==> src/rtl/cu_pkg.sv <==
// Shared definitions for the compute-unit host side: opcodes, instruction
// field positions, the scramble key and the issuer FSM states.
package cu_pkg;

  typedef enum logic [3:0] {
    OP_NOP  = 4'd0,
    OP_LOAD = 4'd1,
    OP_ADD  = 4'd2,
    OP_SUB  = 4'd3,
    OP_AND  = 4'd4,
    OP_OR   = 4'd5,
    OP_NOT  = 4'd6,
    OP_XOR  = 4'd7
  } opcode_e;

  localparam logic [15:0] SCRAMBLE_KEY = 16'hAAAF;

  localparam int OP_HI   = 15;
  localparam int OP_LO   = 12;
  localparam int TGT_HI  = 11;
  localparam int TGT_LO  = 8;
  localparam int SRC0_HI = 7;
  localparam int SRC0_LO = 4;
  localparam int SRC1_HI = 3;
  localparam int SRC1_LO = 0;
  localparam int IMM_HI  = 7;
  localparam int IMM_LO  = 0;

  typedef enum logic [1:0] {
    S_IDLE,
    S_ISSUE,
    S_DONE
  } state_e;

  // The compute unit XORs with the same key, so this both scrambles and descrambles.
  function automatic logic [15:0] scramble(input logic [15:0] instr, input logic [15:0] key);
    return instr ^ key;
  endfunction

endpackage

==> src/rtl/cu_instr_issuer_if.sv <==
// Host/compute-unit signal bundle of the instruction issuer; the issuer
// uses the slave view, the host controller and compute unit the master view.
interface cu_instr_issuer_if #(
  parameter int DEPTH = 8
);
  localparam int IW = (DEPTH > 1) ? $clog2(DEPTH) : 1;

  logic          wr_valid;
  logic [7:0]    wr_byte;
  logic          wr_ready;
  logic          start;
  logic [7:0]    cu_ui_in;
  logic [7:0]    cu_uio_in;
  logic          cu_ena;
  logic [7:0]    cu_result;
  logic          res_valid;
  logic [7:0]    res_data;
  logic [IW-1:0] res_index;
  logic          busy;
  logic          done;
  logic          err;

  modport slave (
    input  wr_valid, wr_byte, start, cu_result,
    output wr_ready, cu_ui_in, cu_uio_in, cu_ena,
           res_valid, res_data, res_index, busy, done, err
  );

  modport master (
    output wr_valid, wr_byte, start, cu_result,
    input  wr_ready, cu_ui_in, cu_uio_in, cu_ena,
           res_valid, res_data, res_index, busy, done, err
  );

endinterface

==> src/rtl/cu_prog_buf.sv <==
// Program buffer: pairs incoming bytes (high first) into 16-bit instructions
// and stores them in a DEPTH-entry array readable by index.
module cu_prog_buf #(
  parameter int DEPTH = 8,
  localparam int IW = (DEPTH > 1) ? $clog2(DEPTH) : 1
) (
  input  logic          clk,
  input  logic          rst,
  input  logic          wrEn_i,
  input  logic [7:0]    wrByte_i,
  input  logic          dropHi_i,
  input  logic          clear_i,
  input  logic [IW-1:0] rdIdx_i,
  output logic [15:0]   rdData_o,
  output logic [IW:0]   count_o,
  output logic          phaseLow_o
);

  logic [15:0] mem_q [DEPTH];
  logic [7:0]  hi_q;
  logic        phaseLow_q;
  logic [IW:0] count_q;

  always_ff @(posedge clk or posedge rst) begin
    if (rst) begin
      hi_q       <= '0;
      phaseLow_q <= 1'b0;
      count_q    <= '0;
    end else begin
      if (dropHi_i) begin
        phaseLow_q <= 1'b0;
      end else if (wrEn_i) begin
        if (!phaseLow_q) begin
          hi_q       <= wrByte_i;
          phaseLow_q <= 1'b1;
        end else begin
          phaseLow_q <= 1'b0;
          count_q    <= count_q + 1'b1;
        end
      end
      if (clear_i) begin
        count_q <= '0;
      end
    end
  end

  // Storage needs no reset: entries at or above count are never read.
  always_ff @(posedge clk) begin
    if (wrEn_i && phaseLow_q && !dropHi_i) begin
      mem_q[count_q[IW-1:0]] <= {hi_q, wrByte_i};
    end
  end

  assign rdData_o   = mem_q[rdIdx_i];
  assign count_o    = count_q;
  assign phaseLow_o = phaseLow_q;

endmodule

==> src/rtl/cu_instr_issuer.sv <==
// Issues a buffered program to the compute unit one scrambled instruction per
// slot of RESULT_LAT+1 cycles and captures each result at the end of its slot.
module cu_instr_issuer
  import cu_pkg::*;
#(
  parameter int          DEPTH      = 8,
  parameter int          RESULT_LAT = 2,
  parameter logic [15:0] SCRAMBLE   = SCRAMBLE_KEY
) (
  input logic              clk,
  input logic              rst,
  cu_instr_issuer_if.slave bus
);

  localparam int IW = (DEPTH > 1) ? $clog2(DEPTH) : 1;
  localparam int SW = $clog2(RESULT_LAT + 2);
  localparam logic [SW-1:0] SLOT_LAST = SW'(RESULT_LAT);
  localparam logic [15:0]   NOP_SCR   = scramble(16'h0000, SCRAMBLE);

  state_e        state_q;
  logic [IW-1:0] idx_q;
  logic [SW-1:0] slot_q;
  logic [15:0]   instr_q;
  logic          ena_q;
  logic          resValid_q;
  logic [7:0]    resData_q;
  logic [IW-1:0] resIndex_q;
  logic          busy_q;
  logic          done_q;
  logic          err_q;

  logic [15:0]   rdData;
  logic [IW:0]   count;
  logic          phaseLow;
  logic [IW-1:0] rdIdx;
  logic [15:0]   instr_d;
  logic          startAccept;
  logic          wrReady;
  logic          wrAccept;
  logic          wrDrop;
  logic          lastIdx;

  // A start in IDLE wins over a byte arriving in the same cycle; that byte is dropped.
  assign startAccept = bus.start && (state_q == S_IDLE);
  assign wrReady     = (state_q == S_IDLE) && (count < (IW+1)'(DEPTH));
  assign wrAccept    = bus.wr_valid && wrReady && !startAccept;
  assign wrDrop      = bus.wr_valid && !wrAccept;
  assign lastIdx     = ({1'b0, idx_q} == (count - 1'b1));
  assign rdIdx       = (state_q == S_ISSUE) ? idx_q + 1'b1 : '0;
  assign instr_d     = scramble(rdData, SCRAMBLE);

  cu_prog_buf #(
    .DEPTH(DEPTH)
  ) u_buf (
    .clk       (clk),
    .rst       (rst),
    .wrEn_i    (wrAccept),
    .wrByte_i  (bus.wr_byte),
    .dropHi_i  (startAccept && phaseLow),
    .clear_i   (state_q == S_DONE),
    .rdIdx_i   (rdIdx),
    .rdData_o  (rdData),
    .count_o   (count),
    .phaseLow_o(phaseLow)
  );

  always_ff @(posedge clk or posedge rst) begin
    if (rst) begin
      state_q    <= S_IDLE;
      idx_q      <= '0;
      slot_q     <= '0;
      instr_q    <= NOP_SCR;
      ena_q      <= 1'b0;
      resValid_q <= 1'b0;
      resData_q  <= '0;
      resIndex_q <= '0;
      busy_q     <= 1'b0;
      done_q     <= 1'b0;
      err_q      <= 1'b0;
    end else begin
      resValid_q <= 1'b0;
      done_q     <= 1'b0;
      if (wrDrop) begin
        err_q <= 1'b1;
      end
      case (state_q)
        S_IDLE: begin
          if (startAccept) begin
            err_q  <= phaseLow || wrDrop;
            idx_q  <= '0;
            slot_q <= '0;
            if (count != '0) begin
              state_q <= S_ISSUE;
              busy_q  <= 1'b1;
              ena_q   <= 1'b1;
              instr_q <= instr_d;
            end else begin
              state_q <= S_DONE;
            end
          end
        end
        // The slot's last edge both samples the result and presents the next instruction.
        S_ISSUE: begin
          if (slot_q == SLOT_LAST) begin
            slot_q     <= '0;
            resValid_q <= 1'b1;
            resData_q  <= bus.cu_result;
            resIndex_q <= idx_q;
            if (lastIdx) begin
              state_q <= S_DONE;
              busy_q  <= 1'b0;
            end else begin
              idx_q   <= idx_q + 1'b1;
              instr_q <= instr_d;
            end
          end else begin
            slot_q <= slot_q + 1'b1;
          end
        end
        S_DONE: begin
          done_q  <= 1'b1;
          ena_q   <= 1'b0;
          busy_q  <= 1'b0;
          instr_q <= NOP_SCR;
          state_q <= S_IDLE;
        end
        default: begin
          state_q <= S_IDLE;
        end
      endcase
    end
  end

  assign bus.wr_ready  = wrReady;
  assign bus.cu_ui_in  = instr_q[15:8];
  assign bus.cu_uio_in = instr_q[7:0];
  assign bus.cu_ena    = ena_q;
  assign bus.res_valid = resValid_q;
  assign bus.res_data  = resData_q;
  assign bus.res_index = resIndex_q;
  assign bus.busy      = busy_q;
  assign bus.done      = done_q;
  assign bus.err       = err_q;

endmodule

==> src/flat_wrapper.sv <==
// flat-port wrapper written by rule: the top's interface ports become plain ports
module cu_instr_issuer_flat import cu_pkg::*;
#(
  parameter int          DEPTH      = 8,
  parameter int          RESULT_LAT = 2,
  parameter logic [15:0] SCRAMBLE   = SCRAMBLE_KEY
)
  (clk, rst, bus_wr_valid, bus_wr_byte, bus_start, bus_cu_result, bus_wr_ready, bus_cu_ui_in, bus_cu_uio_in, bus_cu_ena, bus_res_valid, bus_res_data, bus_res_index, bus_busy, bus_done, bus_err);
  cu_instr_issuer_if #(.DEPTH(DEPTH)) bus_i ();
  input logic clk;
  input logic rst;
  input wire logic [$bits(bus_i.wr_valid)-1:0] bus_wr_valid;
  input wire logic [$bits(bus_i.wr_byte)-1:0] bus_wr_byte;
  input wire logic [$bits(bus_i.start)-1:0] bus_start;
  input wire logic [$bits(bus_i.cu_result)-1:0] bus_cu_result;
  output wire logic [$bits(bus_i.wr_ready)-1:0] bus_wr_ready;
  output wire logic [$bits(bus_i.cu_ui_in)-1:0] bus_cu_ui_in;
  output wire logic [$bits(bus_i.cu_uio_in)-1:0] bus_cu_uio_in;
  output wire logic [$bits(bus_i.cu_ena)-1:0] bus_cu_ena;
  output wire logic [$bits(bus_i.res_valid)-1:0] bus_res_valid;
  output wire logic [$bits(bus_i.res_data)-1:0] bus_res_data;
  output wire logic [$bits(bus_i.res_index)-1:0] bus_res_index;
  output wire logic [$bits(bus_i.busy)-1:0] bus_busy;
  output wire logic [$bits(bus_i.done)-1:0] bus_done;
  output wire logic [$bits(bus_i.err)-1:0] bus_err;
  assign bus_i.wr_valid = bus_wr_valid;
  assign bus_i.wr_byte = bus_wr_byte;
  assign bus_i.start = bus_start;
  assign bus_i.cu_result = bus_cu_result;
  assign bus_wr_ready = bus_i.wr_ready;
  assign bus_cu_ui_in = bus_i.cu_ui_in;
  assign bus_cu_uio_in = bus_i.cu_uio_in;
  assign bus_cu_ena = bus_i.cu_ena;
  assign bus_res_valid = bus_i.res_valid;
  assign bus_res_data = bus_i.res_data;
  assign bus_res_index = bus_i.res_index;
  assign bus_busy = bus_i.busy;
  assign bus_done = bus_i.done;
  assign bus_err = bus_i.err;
  cu_instr_issuer #(.DEPTH(DEPTH), .RESULT_LAT(RESULT_LAT), .SCRAMBLE(SCRAMBLE)) u_core (.clk(clk), .rst(rst), .bus(bus_i));
endmodule
==> config.mk <==
export PLATFORM = ihp-sg13g2
export DESIGN_NAME = cu_instr_issuer_flat
export DESIGN_NICKNAME = d
export VERILOG_FILES = /design/src/rtl/cu_pkg.sv /design/src/rtl/cu_instr_issuer_if.sv /design/src/rtl/cu_prog_buf.sv /design/src/rtl/cu_instr_issuer.sv /design/src/flat_wrapper.sv
export SDC_FILE = /design/constraint.sdc
export NUM_CORES = 1
export LEC_CHECK = 0
export BUFFER_PORTS_ARGS = -buffer_cell sg13g2_buf_2
export CAP_MARGIN = 20
export CORE_MARGIN = 24
export CORE_UTILIZATION = 40
export CTS_CLUSTER_SIZE = 7
export DETAILED_ROUTE_END_ITERATION = 10
export PLACE_DENSITY = 0.61
export SLEW_MARGIN = 20
export SYNTH_ARGS = -nofsm -noshare
export SYNTH_HDL_FRONTEND = slang
export SYNTH_SLANG_ARGS = --single-unit
export TNS_END_PERCENT = 5
==> constraint.sdc <==
create_clock -name clk -period 2 [get_ports clk]
set_input_delay 0.4 -clock clk [delete_from_list [all_inputs] [get_ports clk]]
set_output_delay 0.4 -clock clk [all_outputs]
set_load 0.01 [all_outputs]
-- Word-level counts from Yosys, hierarchy flattened
Memory sizes are Yosys's and may differ from the RTL's.
Cells that the tools add are included.
- add/sub/neg operators: 4
- order comparisons: 1
- eq/ne operators: 10
- mux-type cells: 39
- bitwise logic cells: 3
- reductions and logical operators: 29
- operators with widths (cell ; number):
    two-way mux 16 bit ; 4
    case mux 16 bit (3 select lines) ; 1
    two-way mux 4 bit ; 4
    two-way mux 1 bit ; 15
    two-way mux 2 bit ; 6
    two-way mux 3 bit ; 4
    AND reduction 3 bit ; 4
    NOT 10 bit ; 1
    AND reduction 5 bit ; 2
    nonzero test 2 bit ; 5
    logical AND 1 bit ; 8
    case mux 2 bit (2 select lines) ; 2
    inequality test 2 x 1 -> 1 bit, second input constant ; 3
    inequality test 2 bit, second input constant ; 3
    case mux 3 bit (2 select lines) ; 1
    adder 4 x 1 -> 4 bit, second input constant ; 1
    == test 2 bit, second input constant ; 2
    == test 3 x 4 -> 1 bit ; 1
    < comparator 4 bit, second input constant ; 1
    AND reduction 2 bit ; 2
    AND reduction 4 bit ; 1
    nonzero test 4 bit ; 1
    subtractor 4 x 1 -> 4 bit, second input constant ; 1
    adder 3 x 1 -> 3 bit, second input constant ; 1
    other kinds (9) ; 12
- bits in registers: 52
- RAM bits: 128
- bits of input ports: 20
- output and inout bits: 33
- word-level logic and storage cells: 101
- memories: 1
- memory list (name ; words ; bits a word ; read ports ; clocked after memory_dff ; write ports ; line ; text):
    u_core.u_buf.mem_q ; 8 ; 16 ; 1 ; 0 ; 1 ; cu_prog_buf.sv:19 ; logic [15:0] mem_q [DEPTH];

-- Longest topological paths before layout
Gate-level depths: netlist (run 1).
- depth after elaboration: 9
- mapped depth: 10
- gate-level depth less buffers: 6

-- Modules after synthesis
Synthesis (run 1) repeated with hierarchy kept, for this count alone.
- cells, all modules: 571
- area, all modules: 15302.6 um^2
- modules (own cells, without submodules) (module ; instances ; cells each ; area an instance (um^2) ; seq. area each (um^2)):
    cu_prog_buf ; 1 ; 404 ; 11969.6 ; 6907.4
    cu_instr_issuer ; 1 ; 167 ; 3333.0 ; 1910.6

-- Worst setup path before layout (run 1)
Ideal clock, no wire load.
- path type: input to register
- start point: in bus_start
- end point: mem u_core.u_buf.mem_q[3][0]
- library setup time: 0.122 ns
- arrival time: 1.402 ns
- required time: 1.878 ns
- setup slack: 0.476 ns
- cell stages on the path: 9
- cells stage by stage: buf_2 > nor4_2 > and2_1 > buf_2 > nand2_1 > nor2_1 > buf_8 > buf_16 > mux2_1
- cells in the longest elaborated chain, start to end: 7
- elaborated cells on any way between the ends: 9
- classes of those cells: mux (2); reduce/logical (7)
- RTL lines (what ; line ; text):
    from (decl) ; flat_wrapper.sv:14 ; input wire logic [$bits(bus_i.start)-1:0] bus_start;
    logical AND 1 bit (*) ; cu_instr_issuer.sv:44 ; assign startAccept = bus.start && (state_q == S_IDLE);
    logical NOT 1 bit ; cu_instr_issuer.sv:46 ; assign wrAccept = bus.wr_valid && wrReady && !startAccept;
    logical AND 1 bit ; cu_instr_issuer.sv:46 ;
    logical AND 1 bit ; cu_prog_buf.sv:49 ; if (wrEn_i && phaseLow_q && !dropHi_i) begin
    logical AND 1 bit (*) ; cu_prog_buf.sv:49 ;
    two-way mux 1 bit (*) ; cu_prog_buf.sv:49 ;
    two-way mux 1 bit (not written as such) (*) ; cu_prog_buf.sv:50 ; mem_q[count_q[IW-1:0]] <= {hi_q, wrByte_i};
    to (decl) ; cu_prog_buf.sv:19 ;
Mark *: on every way between the ends. The rest lies on a longest branch, timed or not.

-- Worst setup path in the final report (run 1)
- start point: reg u_core.state_q[0]
- end point: reg u_core.instr_q[5]
- cells in the longest elaborated chain, start to end: 7
- elaborated cells on any way between the ends: 18
- classes of those cells: eq/ne (6); mux (6); bitwise (1); reduce/logical (4); memory (1)
- RTL lines (what ; line ; text):
    from (decl) ; cu_instr_issuer.sv:20 ; state_e state_q;
    from (signal assigned) ; cu_instr_issuer.sv:69 ; state_q <= S_IDLE;
    from (signal assigned) ; cu_instr_issuer.sv:93 ; state_q <= S_ISSUE;
    from (signal assigned) ; cu_instr_issuer.sv:98 ; state_q <= S_DONE;
    == test 2 x 1 -> 1 bit ; cu_instr_issuer.sv:49, cu_instr_issuer.sv:86 ;
    two-way mux 3 bit ; cu_instr_issuer.sv:49 ; assign rdIdx = (state_q == S_ISSUE) ? idx_q + 1'b1 : '0;
    memory (8 x 16 bit) ; -- ;
    NOT 10 bit (no line) ; -- ;
    two-way mux 16 bit (on tied branches) ; cu_instr_issuer.sv:109, cu_instr_issuer.sv:92 ;
    two-way mux 16 bit (on tied branches) ; cu_instr_issuer.sv:104, cu_instr_issuer.sv:88 ;
    case mux 16 bit (3 select lines) ; cu_instr_issuer.sv:86 ; case (state_q)
    to (signal assigned) ; cu_instr_issuer.sv:96 ; instr_q <= instr_d;
    to (signal assigned) ; cu_instr_issuer.sv:114 ; instr_q <= instr_d;
    to (decl) ; cu_instr_issuer.sv:23 ; logic [15:0] instr_q;
Parallel ways exist; a longest one is shown, timed or not. The select of a mux whose other input is x is not followed.
A chain may end at the register's enable or synchronous reset.

==> flow_metrics.py, run 1 <==
metrics = {
    "outcome": {
        "status": "finished with violations",
        "violations": "fanout limit",
    },
    "cts": {
        "cts.sinks": 180,
        "cts_made_buffers": 49,
        "clkLatencyLatePin_ns": 0.37,
        "cts-resized-gates": 0,
        "cts_buffer_depth": 3,
        "cts_setup_buffers": 0,
        "cts_tree": "done",
        "ctsHtreeMaxLevel": 5,
        "cts_hold_buf": 0,
        "path_clk_slew_ns": 0.03,
        "root_buffer": "buf_8",
    },
    "pwr": {
        "power_mw": 11.4,
        "clkPwrFrac_pct": 31.1,
        "comb_power_share_pct": 15.2,
        "peakVddDrop_mv": 8.35,
        "p_leak_nw": 1320,
        "internal_power_mw": 9.05,
        "p_sw_share_pct": 20.4,
        "seqPwrFrac_pct": 53.7,
        "p_sw_mw": 2.32,
        "p_per_area_nw_per_um2": 612,
    },
    "floorplanning": {
        "row_count": 51,
        "initial_utilization_pct": 41.2,
        "tap_cells": 0,
        "die_y_um": 246,
        "die_w_um": 246,
        "ios": 53,
        "die_area_um2": 60600,
        "core-area_um2": 38100,
    },
    "worst_setup_path": {
        "required_ns": 2.25,
        "end_kind": "flop",
        "cp_max_fo": 8,
        "startpoint_type": "flop",
        "path_class": "reg -> reg",
        "arrival_ns": 1.94,
    },
    "cells_and_area": {
        "instances_no_fill": 1016,
        "final_common_cell": "dfrbpq_1",
        "diodes": 0,
        "fin_nets": 1026,
        "mostFrequentLayoutCells": "dfrbpq_1 (180), mux2_1 (164), tiehi (128)",
        "syn2layout_area_growth_pct": 18.3,
        "drive_gt1_share_pct": 12.6,
        "final_util_pct": 48.7,
    },
    "place": {
        "port_buffers": 52,
        "dp_hpwl_um": 22200,
        "dp_cells": 955,
        "gp_congestion": 0.530,
    },
    "route": {
        "first_iter_violations": 214,
        "metal4_length_um": 276,
        "drt_wl_total_um": 29400,
        "dr.pass1.iters": 4,
        "vias_per_cell": 5.89,
        "ant_nets": 0,
        "drc": 0,
        "wl_metal2_um": 14600,
        "dr_wl_metal3_um": 14400,
        "vias": 5987,
        "routedWlPerCell_um": 28.9,
    },
    "timing": {
        "setup-violations-final": 0,
        "layout_min_cycle_time_ns": 1.69,
        "min_period_over_period_pct": 84.6,
        "max_freq_mhz": 591,
        "maxSlewViolCount": 0,
        "finalHoldViolCount": 0,
        "rsz0062_at_grt": "no",
        "drv_fanout": 1,
        "skew_ns": 0.0145,
        "tightest_slew_ns": 0.395,
        "setup-tns-final_ns": 0,
        "slew_headroom_pct": 84.3,
    },
    "global_route": {
        "grt_pass1_wl_um": 45600,
        "grt_pass1_vias": 6640,
        "grt.overflow.total": 0,
        "grtUsageTotal_pct": 6.48,
        "antenna_found_initial": 0,
        "grt_start_max_net_pins": 17,
    },
    "hold_path": {
        "hp-class": "in -> reg",
    },
    "synth": {
        "yosysWarnings": 1,
        "syn_inst": 755,
        "ys.flop_type": "dfrbpq_1",
        "ys_types": 37,
        "synth.yosys.seq_area_share_pct": 56.1,
        "syn_area_um2": 15700,
        "synth_seq_cells": 180,
        "syn_avg_cell_area_um2": 20.8,
    },
    "job": {
        "drv_cap": 0,
    },
}
[flip-flops by register name, indices dropped and copies added (netlist names), 3 cells and up]
name                  flops
u_core.instr_q           16
u_core.u_buf.count_o      4
u_core.u_buf.hi_q         8
u_core.bus.res_index      3
u_core.u_buf.mem_q      128
u_core.idx_q              3
u_core.bus.res_data       8
[cells in the mapped netlist, types with 2 or more instances]
| cell | count | area share [%] |
|---|---|---|
| inv_1 | 24 | 0.83 |
| nor3_1 | 33 | 1.9 |
| nand2_1 | 11 | 0.51 |
| nor2b_1 | 4 | 0.23 |
| nor2_2 | 3 | 0.21 |
| buf_8 | 6 | 0.90 |
| mux2_1 | 164 | 19 |
| and3_1 | 3 | 0.24 |
| nor4_1 | 2 | 0.14 |
| a21oi_1 | 54 | 3.1 |
| a21o_1 | 2 | 0.16 |
| a22oi_1 | 6 | 0.41 |
| a221oi_1 | 17 | 1.6 |
| buf_2 | 14 | 0.81 |
| buf_16 | 3 | 0.87 |
| xnor2_1 | 7 | 0.65 |
| or3_1 | 2 | 0.16 |
| nand3_1 | 3 | 0.17 |
| dfrbpq_1 | 180 | 56 |
| buf_1 | 44 | 2.0 |
| nand2b_1 | 22 | 1.3 |
| nor2_1 | 49 | 2.3 |
| and2_1 | 6 | 0.35 |
| buf_4 | 8 | 0.74 |
| o21ai_1 | 76 | 4.4 |
[worst max-delay path, cell delays in order, from the launching register on]
cell,delay [ns]
dfrbpq_1,0.25
nand2b_1,0.28
buf_1,0.24
nor2_2,0.23
a21oi_2,0.12
buf_1,0.26
mux2_1,0.19
[layer usage]
metal	GRT usage, %	share of wire, %	vias up
Metal3	11.6	49	42
Metal2	14.6	50	2773
Metal1	-	-	3170
Metal5	0	0.18	-
Metal4	0	0.94	2
[power by group through the flow]
| stage | Sequential, mW | Clock (mW) | Combinational, mW |
|---|---|---|---|
| after floorplan | 6.07 | 0 | 1.23 |
| after global placement | 6.15 | 0 | 1.75 |
| after detailed placement | 6.15 | 0 | 1.77 |
| after CTS | 6.11 | 3.58 | 1.78 |
| after global routing | 6.16 | 3.74 | 1.95 |
| final | 6.11 | 3.54 | 1.73 |
[worst paths after layout]
check | startpoint | end | slack (ns) | depth (start not counted)
max in group asynchronous | rst | u_core.u_buf.hi_q[2] | 1.18 | 4
min in group asynchronous | rst | u_core.idx_q[1] | 0.39 | 2
worst max register to register | u_core.state_q[0] | u_core.instr_q[5] | 0.31 | 6
worst min register to register | u_core.slot_q[1] | u_core.slot_q[1] | 0.31 | 2
worst min-delay path | bus_cu_result[4] | u_core.bus.res_data[4] | 0.22 | 2
worst max-delay path | u_core.state_q[0] | u_core.instr_q[5] | 0.31 | 6
[stage by stage]
step / worst slack (ns) / hold WS, ns / instance area [um2]
6_report: 0.307 / 0.223 / 18600
5_1_grt: 0.118 / 0.161 / 18600
2_1_floorplan: 0.476 / 0.278 / 16600
4_1_cts: 0.250 / 0.199 / 18600
3_5_place_dp: 0.254 / 0.297 / 17000
3_3_place_gp: 0.268 / 0.295 / 17000
[layout make-up]
cell class,instances,area (um2)
fill,2168,19500
sequential,180,8820
multi-input combinational,474,5900
clock buffer,49,1500
timing repair buffer,148,1220
tie,128,929
inverter,25,138
clock inverter,12,65.3
[cells by family (layout without fill, tap and decap cells)]
group / Yosys count / count (layout) / share of synthesized area [%]
other cells: 1 / 128 / 0.0462
compound gates: 156 / 156 / 9.75
buf+inv: 100 / 234 / 6.23
flops: 180 / 180 / 56.1
mux: 164 / 164 / 18.9
simple gates: 146 / 146 / 8.14
xor+xnor: 8 / 8 / 0.739
Note: power is estimated with default switching activity, not from simulation.
==> run 2, diff against run 1 <==
- clock period: 2 -> 1.65 ns (I/O delays scaled with it)
==> run 2 against run 1 <==
Net effect:
- the flow still finishes with violations (fanout limit)
- largest cell class unchanged
- sequential power grew 21%
- critical path type unchanged
- via count rose by 2.6%
- combinational power grew 24%
- design area grew 1.6%
- largest power group unchanged
- non-clock buffer count grew 25
==> flow_metrics.py, run 2 (same netlist as run 1, synthesis figures left out) <==
metrics = {
    "timing": {
        "setup_slack_ns": 0.141,
        "maxSlewViolCount": 0,
        "finalHoldViolCount": 0,
        "max_freq_mhz": 662,
        "slew_headroom_pct": 87.3,
        "rsz0062_at_grt": "no",
        "skew_ns": 0.00796,
        "layout_min_cycle_time_ns": 1.51,
        "setup-violations-final": 0,
        "setup-tns-final_ns": 0,
        "tightest_slew_ns": 0.318,
        "drv_fanout": 1,
        "min_period_over_period_pct": 91.5,
    },
    "floorplanning": {
        "die_area_um2": 60600,
        "ios": 53,
        "tap_cells": 0,
        "initial_utilization_pct": 41.2,
        "die_w_um": 246,
        "row_count": 51,
        "core-area_um2": 38100,
        "die_y_um": 246,
    },
    "worst_setup_path": {
        "path_class": "reg -> reg",
        "required_ns": 1.90,
        "r2r_start": "u_core.u_buf.count_o[2]",
        "cp_max_fo": 8,
        "crit_start": "u_core.u_buf.count_o[2]",
        "rrSetupSlack_ns": 0.14,
        "reg2reg_to": "u_core.instr_q[7]",
        "cp_cell_sequence": "nor2_2 > xnor2_1 > a22oi_1 > or2_2 > a21oi_2 > buf_2 > mux2_1",
        "arrival_ns": 1.76,
        "startpoint_type": "flop",
        "r2r_cells": 7,
        "cp_slowest_cell": "dfrbpq_1",
        "end_kind": "flop",
        "path_buf_inv": 1,
        "crit_family": "simple AND/OR/NAND/NOR gates",
        "cpPeakStageDelay_ns": 0.27,
    },
    "job": {
        "drv_cap": 0,
    },
    "cells_and_area": {
        "largest_reg_flops": 128,
        "diodes": 0,
        "final_common_cell": "dfrbpq_1",
        "syn2layout_area_growth_pct": 20.1,
        "mostFrequentLayoutCells": "dfrbpq_1 (179), mux2_1 (164), tiehi (128)",
        "fillerInstances": 2134,
        "fin_nets": 1051,
        "instances_no_fill": 1041,
        "final_util_pct": 49.5,
        "drive_gt1_share_pct": 13.8,
    },
    "global_route": {
        "grt_pass1_vias": 6597,
        "grt.overflow.total": 0,
        "grt_start_max_net_pins": 17,
        "grtUsageTotal_pct": 6.66,
        "grt_pass1_wl_um": 46600,
        "antenna_found_initial": 0,
    },
    "cts": {
        "cts_made_buffers": 49,
        "cts_hold_buf": 0,
        "cts_buffer_depth": 3,
        "clkLatencyLatePin_ns": 0.37,
        "path_clk_slew_ns": 0.03,
        "root_buffer": "buf_8",
        "ctsHtreeMaxLevel": 5,
        "cts.sinks": 180,
        "cts_tree": "done",
    },
    "place": {
        "port_buffers": 52,
        "place_ws_ns": -0.0247,
        "dp_cells": 977,
        "gp_congestion": 0.530,
        "dp_hpwl_um": 22600,
    },
    "pwr": {
        "p_per_area_nw_per_um2": 734,
        "p_leak_nw": 1320,
        "power_mw": 13.9,
        "peakVddDrop_mv": 12.3,
    },
    "route": {
        "dr.pass1.iters": 4,
        "ant_nets": 0,
        "vias_per_cell": 5.90,
        "first_iter_violations": 219,
        "routedWlPerCell_um": 29.1,
        "drt_wl_total_um": 30300,
        "dr_wl_metal3_um": 14700,
        "drc": 0,
        "metal4_length_um": 376,
        "wl_metal2_um": 15200,
        "vias": 6142,
    },
    "outcome": {
        "violations": "fanout limit",
        "status": "finished with violations",
    },
    "hold_path": {
        "hp-start": "bus_wr_byte[0]",
        "holdPathEnd": "u_core.u_buf.mem_q[6][0]",
        "hold_depth": 3,
        "hp-class": "in -> reg",
    },
}
-- run 2: changes by cell type in the layout (fill, tap and decap cells not counted) --
| cell | delta |
|---|---|
| buf_1 | +12 |
| buf_2 | +4 |
| buf_4 | +6 |
| buf_8 | +3 |
| dfrbpq_1 | -1 |
| dfrbpq_2 | +1 |
| nor2_1 | -1 |
| nor2_2 | +1 |
| or2_1 | -1 |
| or2_2 | +1 |
-- run 2: area by class of cell --
type | count | area [um2] | area share, %
Clock buffer | 49 | 1500 | 7.97
Clock inverter | 12 | 65.3 | 0.346
Inverter | 25 | 138 | 0.731
Multi-Input combinational cell | 474 | 5910 | 31.3
Sequential cell | 180 | 8820 | 46.7
Tie cell | 128 | 929 | 4.92
Timing Repair Buffer | 173 | 1510 | 7.98
-- run 2: through the flow --
| step | area (um2) | hold WS, ns |
|---|---|---|
| after global routing | 18900 | 0.105 |
| after detailed placement | 17300 | 0.299 |
| after CTS | 18800 | 0.112 |
| final | 18900 | 0.145 |
| after global placement | 17300 | 0.292 |
| after floorplan | 16600 | 0.278 |
-- run 2: how the worst max path moves through the flow --
stage,endpoint,slack [ns],depth (start not counted)
2_1_floorplan,u_core.bus.busy,0.20,1
3_3_place_gp,u_core.u_buf.mem_q[3][14],0.004,8
3_5_place_dp,u_core.u_buf.mem_q[3][8],-0.02,8
4_1_cts,u_core.instr_q[1],0.06,7
5_1_grt,bus_wr_ready,0.02,5
6_report,u_core.instr_q[7],0.14,7
-- run 2: report_power, final --
part	internal (mW)	switching, mW
registers	7.09	0.328
clock network	2.90	1.39
logic	1.02	1.13
-- run 2: worst reg2reg max path, delay by kind of cell (launching register included) --
family	cells	stage delay, ns
simple gates	2	0.35
flops	1	0.27
compound gates	2	0.25
buf+inv	1	0.21
mux	1	0.20
xor+xnor	1	0.12
-- run 2: what timing repair did --
item | 4_1_cts | 5_1_grt
resized for setup | 0 | 3
setup buffers | 0 | 3
endpoints found under the setup margin | 0 | 19
-- run 2: routing by layer --
layer / part of all wire, % / GRT usage, % / up-vias
Metal1: - / - / 3218
Metal2: 50 / 15.3 / 2841
Metal3: 48 / 11.7 / 78
Metal4: 1.2 / 0.0141 / 5
Metal5: 0.12 / 0 / -
==> run 3, diff against run 2 <==
- BUFFER_PORTS_ARGS: -buffer_cell sg13g2_buf_2 -> -buffer_cell sg13g2_buf_4
==> run 3 against run 2 <==
Net effect:
- setup slack got worse by 0.0036 ns
- core utilization rose by 0.81 points
- the flow still finishes with violations (fanout limit)
- register-to-register slack barely moved
- design area rose by 1.6%
- die area did not move
- critical endpoint is now u_core.instr_q[9]
- critical path depth did not move
- sequential share of layout area fell by 0.77 points
- largest power group unchanged
- sequential power barely moved
- clock power rose by 0.9%
- first-iteration DRC count rose by 14%
==> flow_metrics.py, run 3 (same netlist as run 1, synthesis figures left out) <==
metrics = {
    "outcome": {
        "status": "finished with violations",
        "violations": "fanout limit",
    },
    "cts": {
        "cts_tree": "done",
        "cts.sinks": 180,
        "clkLatencyLatePin_ns": 0.37,
        "cts_setup_buffers": 0,
        "cts_made_buffers": 49,
        "cts-resized-gates": 0,
        "cts_hold_buf": 0,
        "root_buffer": "buf_8",
        "cts_buffer_depth": 3,
        "path_clk_slew_ns": 0.03,
        "ctsHtreeMaxLevel": 5,
    },
    "hold_path": {
        "hold_depth": 2,
        "hp-class": "in -> reg",
        "hp-start": "bus_start",
    },
    "route": {
        "vias": 6093,
        "wl_metal2_um": 14900,
        "first_iter_violations": 250,
        "routedWlPerCell_um": 28.8,
        "drt_wl_total_um": 30000,
        "ant_nets": 0,
        "dr_wl_metal3_um": 14700,
        "vias_per_cell": 5.85,
        "dr.pass1.iters": 4,
        "metal4_length_um": 377,
        "drc": 0,
    },
    "timing": {
        "skew_ns": 0.00694,
        "maxSlewViolCount": 0,
        "setup-tns-final_ns": 0,
        "finalHoldViolCount": 0,
        "layout_min_cycle_time_ns": 1.51,
        "setup-violations-final": 0,
        "max_freq_mhz": 661,
        "slew_headroom_pct": 88.1,
        "rsz0062_at_grt": "no",
        "drv_fanout": 1,
        "timing.hold.ws_ns": 0.133,
        "min_period_over_period_pct": 91.7,
        "tightest_slew_ns": 0.298,
    },
    "cells_and_area": {
        "fin_nets": 1051,
        "diodes": 0,
        "largest_reg_flops": 128,
        "mostFrequentLayoutCells": "dfrbpq_1 (180), mux2_1 (164), tiehi (128)",
        "syn2layout_area_growth_pct": 22.1,
        "instances_no_fill": 1041,
        "final_common_cell": "dfrbpq_1",
        "final_util_pct": 50.3,
        "drive_gt1_share_pct": 13.8,
    },
    "global_route": {
        "antenna_found_initial": 0,
        "grt_start_max_net_pins": 17,
        "grt_pass1_wl_um": 46500,
        "grtUsageTotal_pct": 6.64,
        "grt_pass1_vias": 6604,
        "grt.overflow.total": 0,
    },
    "place": {
        "port_buffers": 52,
        "dp_hpwl_um": 22800,
        "gp_congestion": 0.528,
        "dp_cells": 979,
    },
    "floorplanning": {
        "ios": 53,
        "core-area_um2": 38100,
        "tap_cells": 0,
        "initial_utilization_pct": 41.2,
        "die_area_um2": 60600,
        "die_y_um": 246,
        "die_w_um": 246,
        "row_count": 51,
    },
    "pwr": {
        "p_per_area_nw_per_um2": 729,
        "p_leak_nw": 1300,
        "peakVddDrop_mv": 13.6,
    },
    "worst_setup_path": {
        "r2r_cells": 7,
        "arrival_ns": 1.77,
        "startpoint_type": "flop",
        "required_ns": 1.90,
        "end_kind": "flop",
        "cp_max_fo": 8,
        "path_class": "reg -> reg",
        "r2r_start": "u_core.state_q[0]",
        "crit_start": "u_core.state_q[0]",
    },
    "job": {
        "drv_cap": 0,
    },
}
==> run 3: changes by cell type in the layout (fill, tap and decap cells not counted) <==
cell,before,now
buf_1,91,88
or2_2,2,1
buf_8,37,39
nor2_2,4,3
dfrbpq_1,179,180
nor2_1,48,49
dfrbpq_2,1,0
buf_4,8,60
buf_2,70,19
or2_1,0,1
==> run 3: path summary, 6_finish.rpt <==
check | to | slack, ns
min in group asynchronous | u_core.bus.res_data[4] | 0.20
worst max-delay path | u_core.instr_q[9] | 0.14
max in group asynchronous | u_core.instr_q[11] | 0.94
worst min register to register | u_core.slot_q[0] | 0.31
worst min-delay path | u_core.u_buf.phaseLow_o | 0.13
worst max register to register | u_core.instr_q[9] | 0.14
==> run 3: layout make-up <==
| cell class | instances | area [um2] |
|---|---|---|
| fillers | 2133 | 18900 |
| flip-flops and latches | 180 | 8820 |
| multi-input cells | 474 | 5900 |
| repair buffers | 173 | 1820 |
| clock buffers | 49 | 1500 |
| tie cells | 128 | 929 |
| inverters | 25 | 138 |
| clock inverters | 12 | 65.3 |
==> run 3: report_power, final <==
group | total, mW | switching [mW] | internal, mW
Clock | 4.32 | 1.42 | 2.90
Sequential | 7.41 | 0.324 | 7.09
Combinational | 2.26 | 1.11 | 1.14
==> run 3: critical path: stages, from the launching register on <==
cell,delay [ns]
dfrbpq_1,0.27
nand2b_1,0.17
buf_1,0.21
nor2_1,0.11
buf_1,0.23
o21ai_1,0.10
a21oi_1,0.17
mux2_1,0.14
==> run 3: stage by stage <==
step                      worst slack [ns]  total power [mW]  cell area [um2]
after floorplan                      0.196              8.85            16600
after global placement              0.0576              9.74            17600
after detailed placement            0.0406              9.77            17600
after CTS                           0.0960              14.1            19200
after global routing             0.0000142              14.5            19200
final                                0.137              14.0            19200
==> run 3: routing by layer <==
metal	up-vias	share of wire [%]	track usage (%)
Metal1	3227	-	-
Metal2	2782	50	15.1
Metal3	78	49	11.8
Metal4	6	1.3	0.00707
Metal5	-	0.11	0
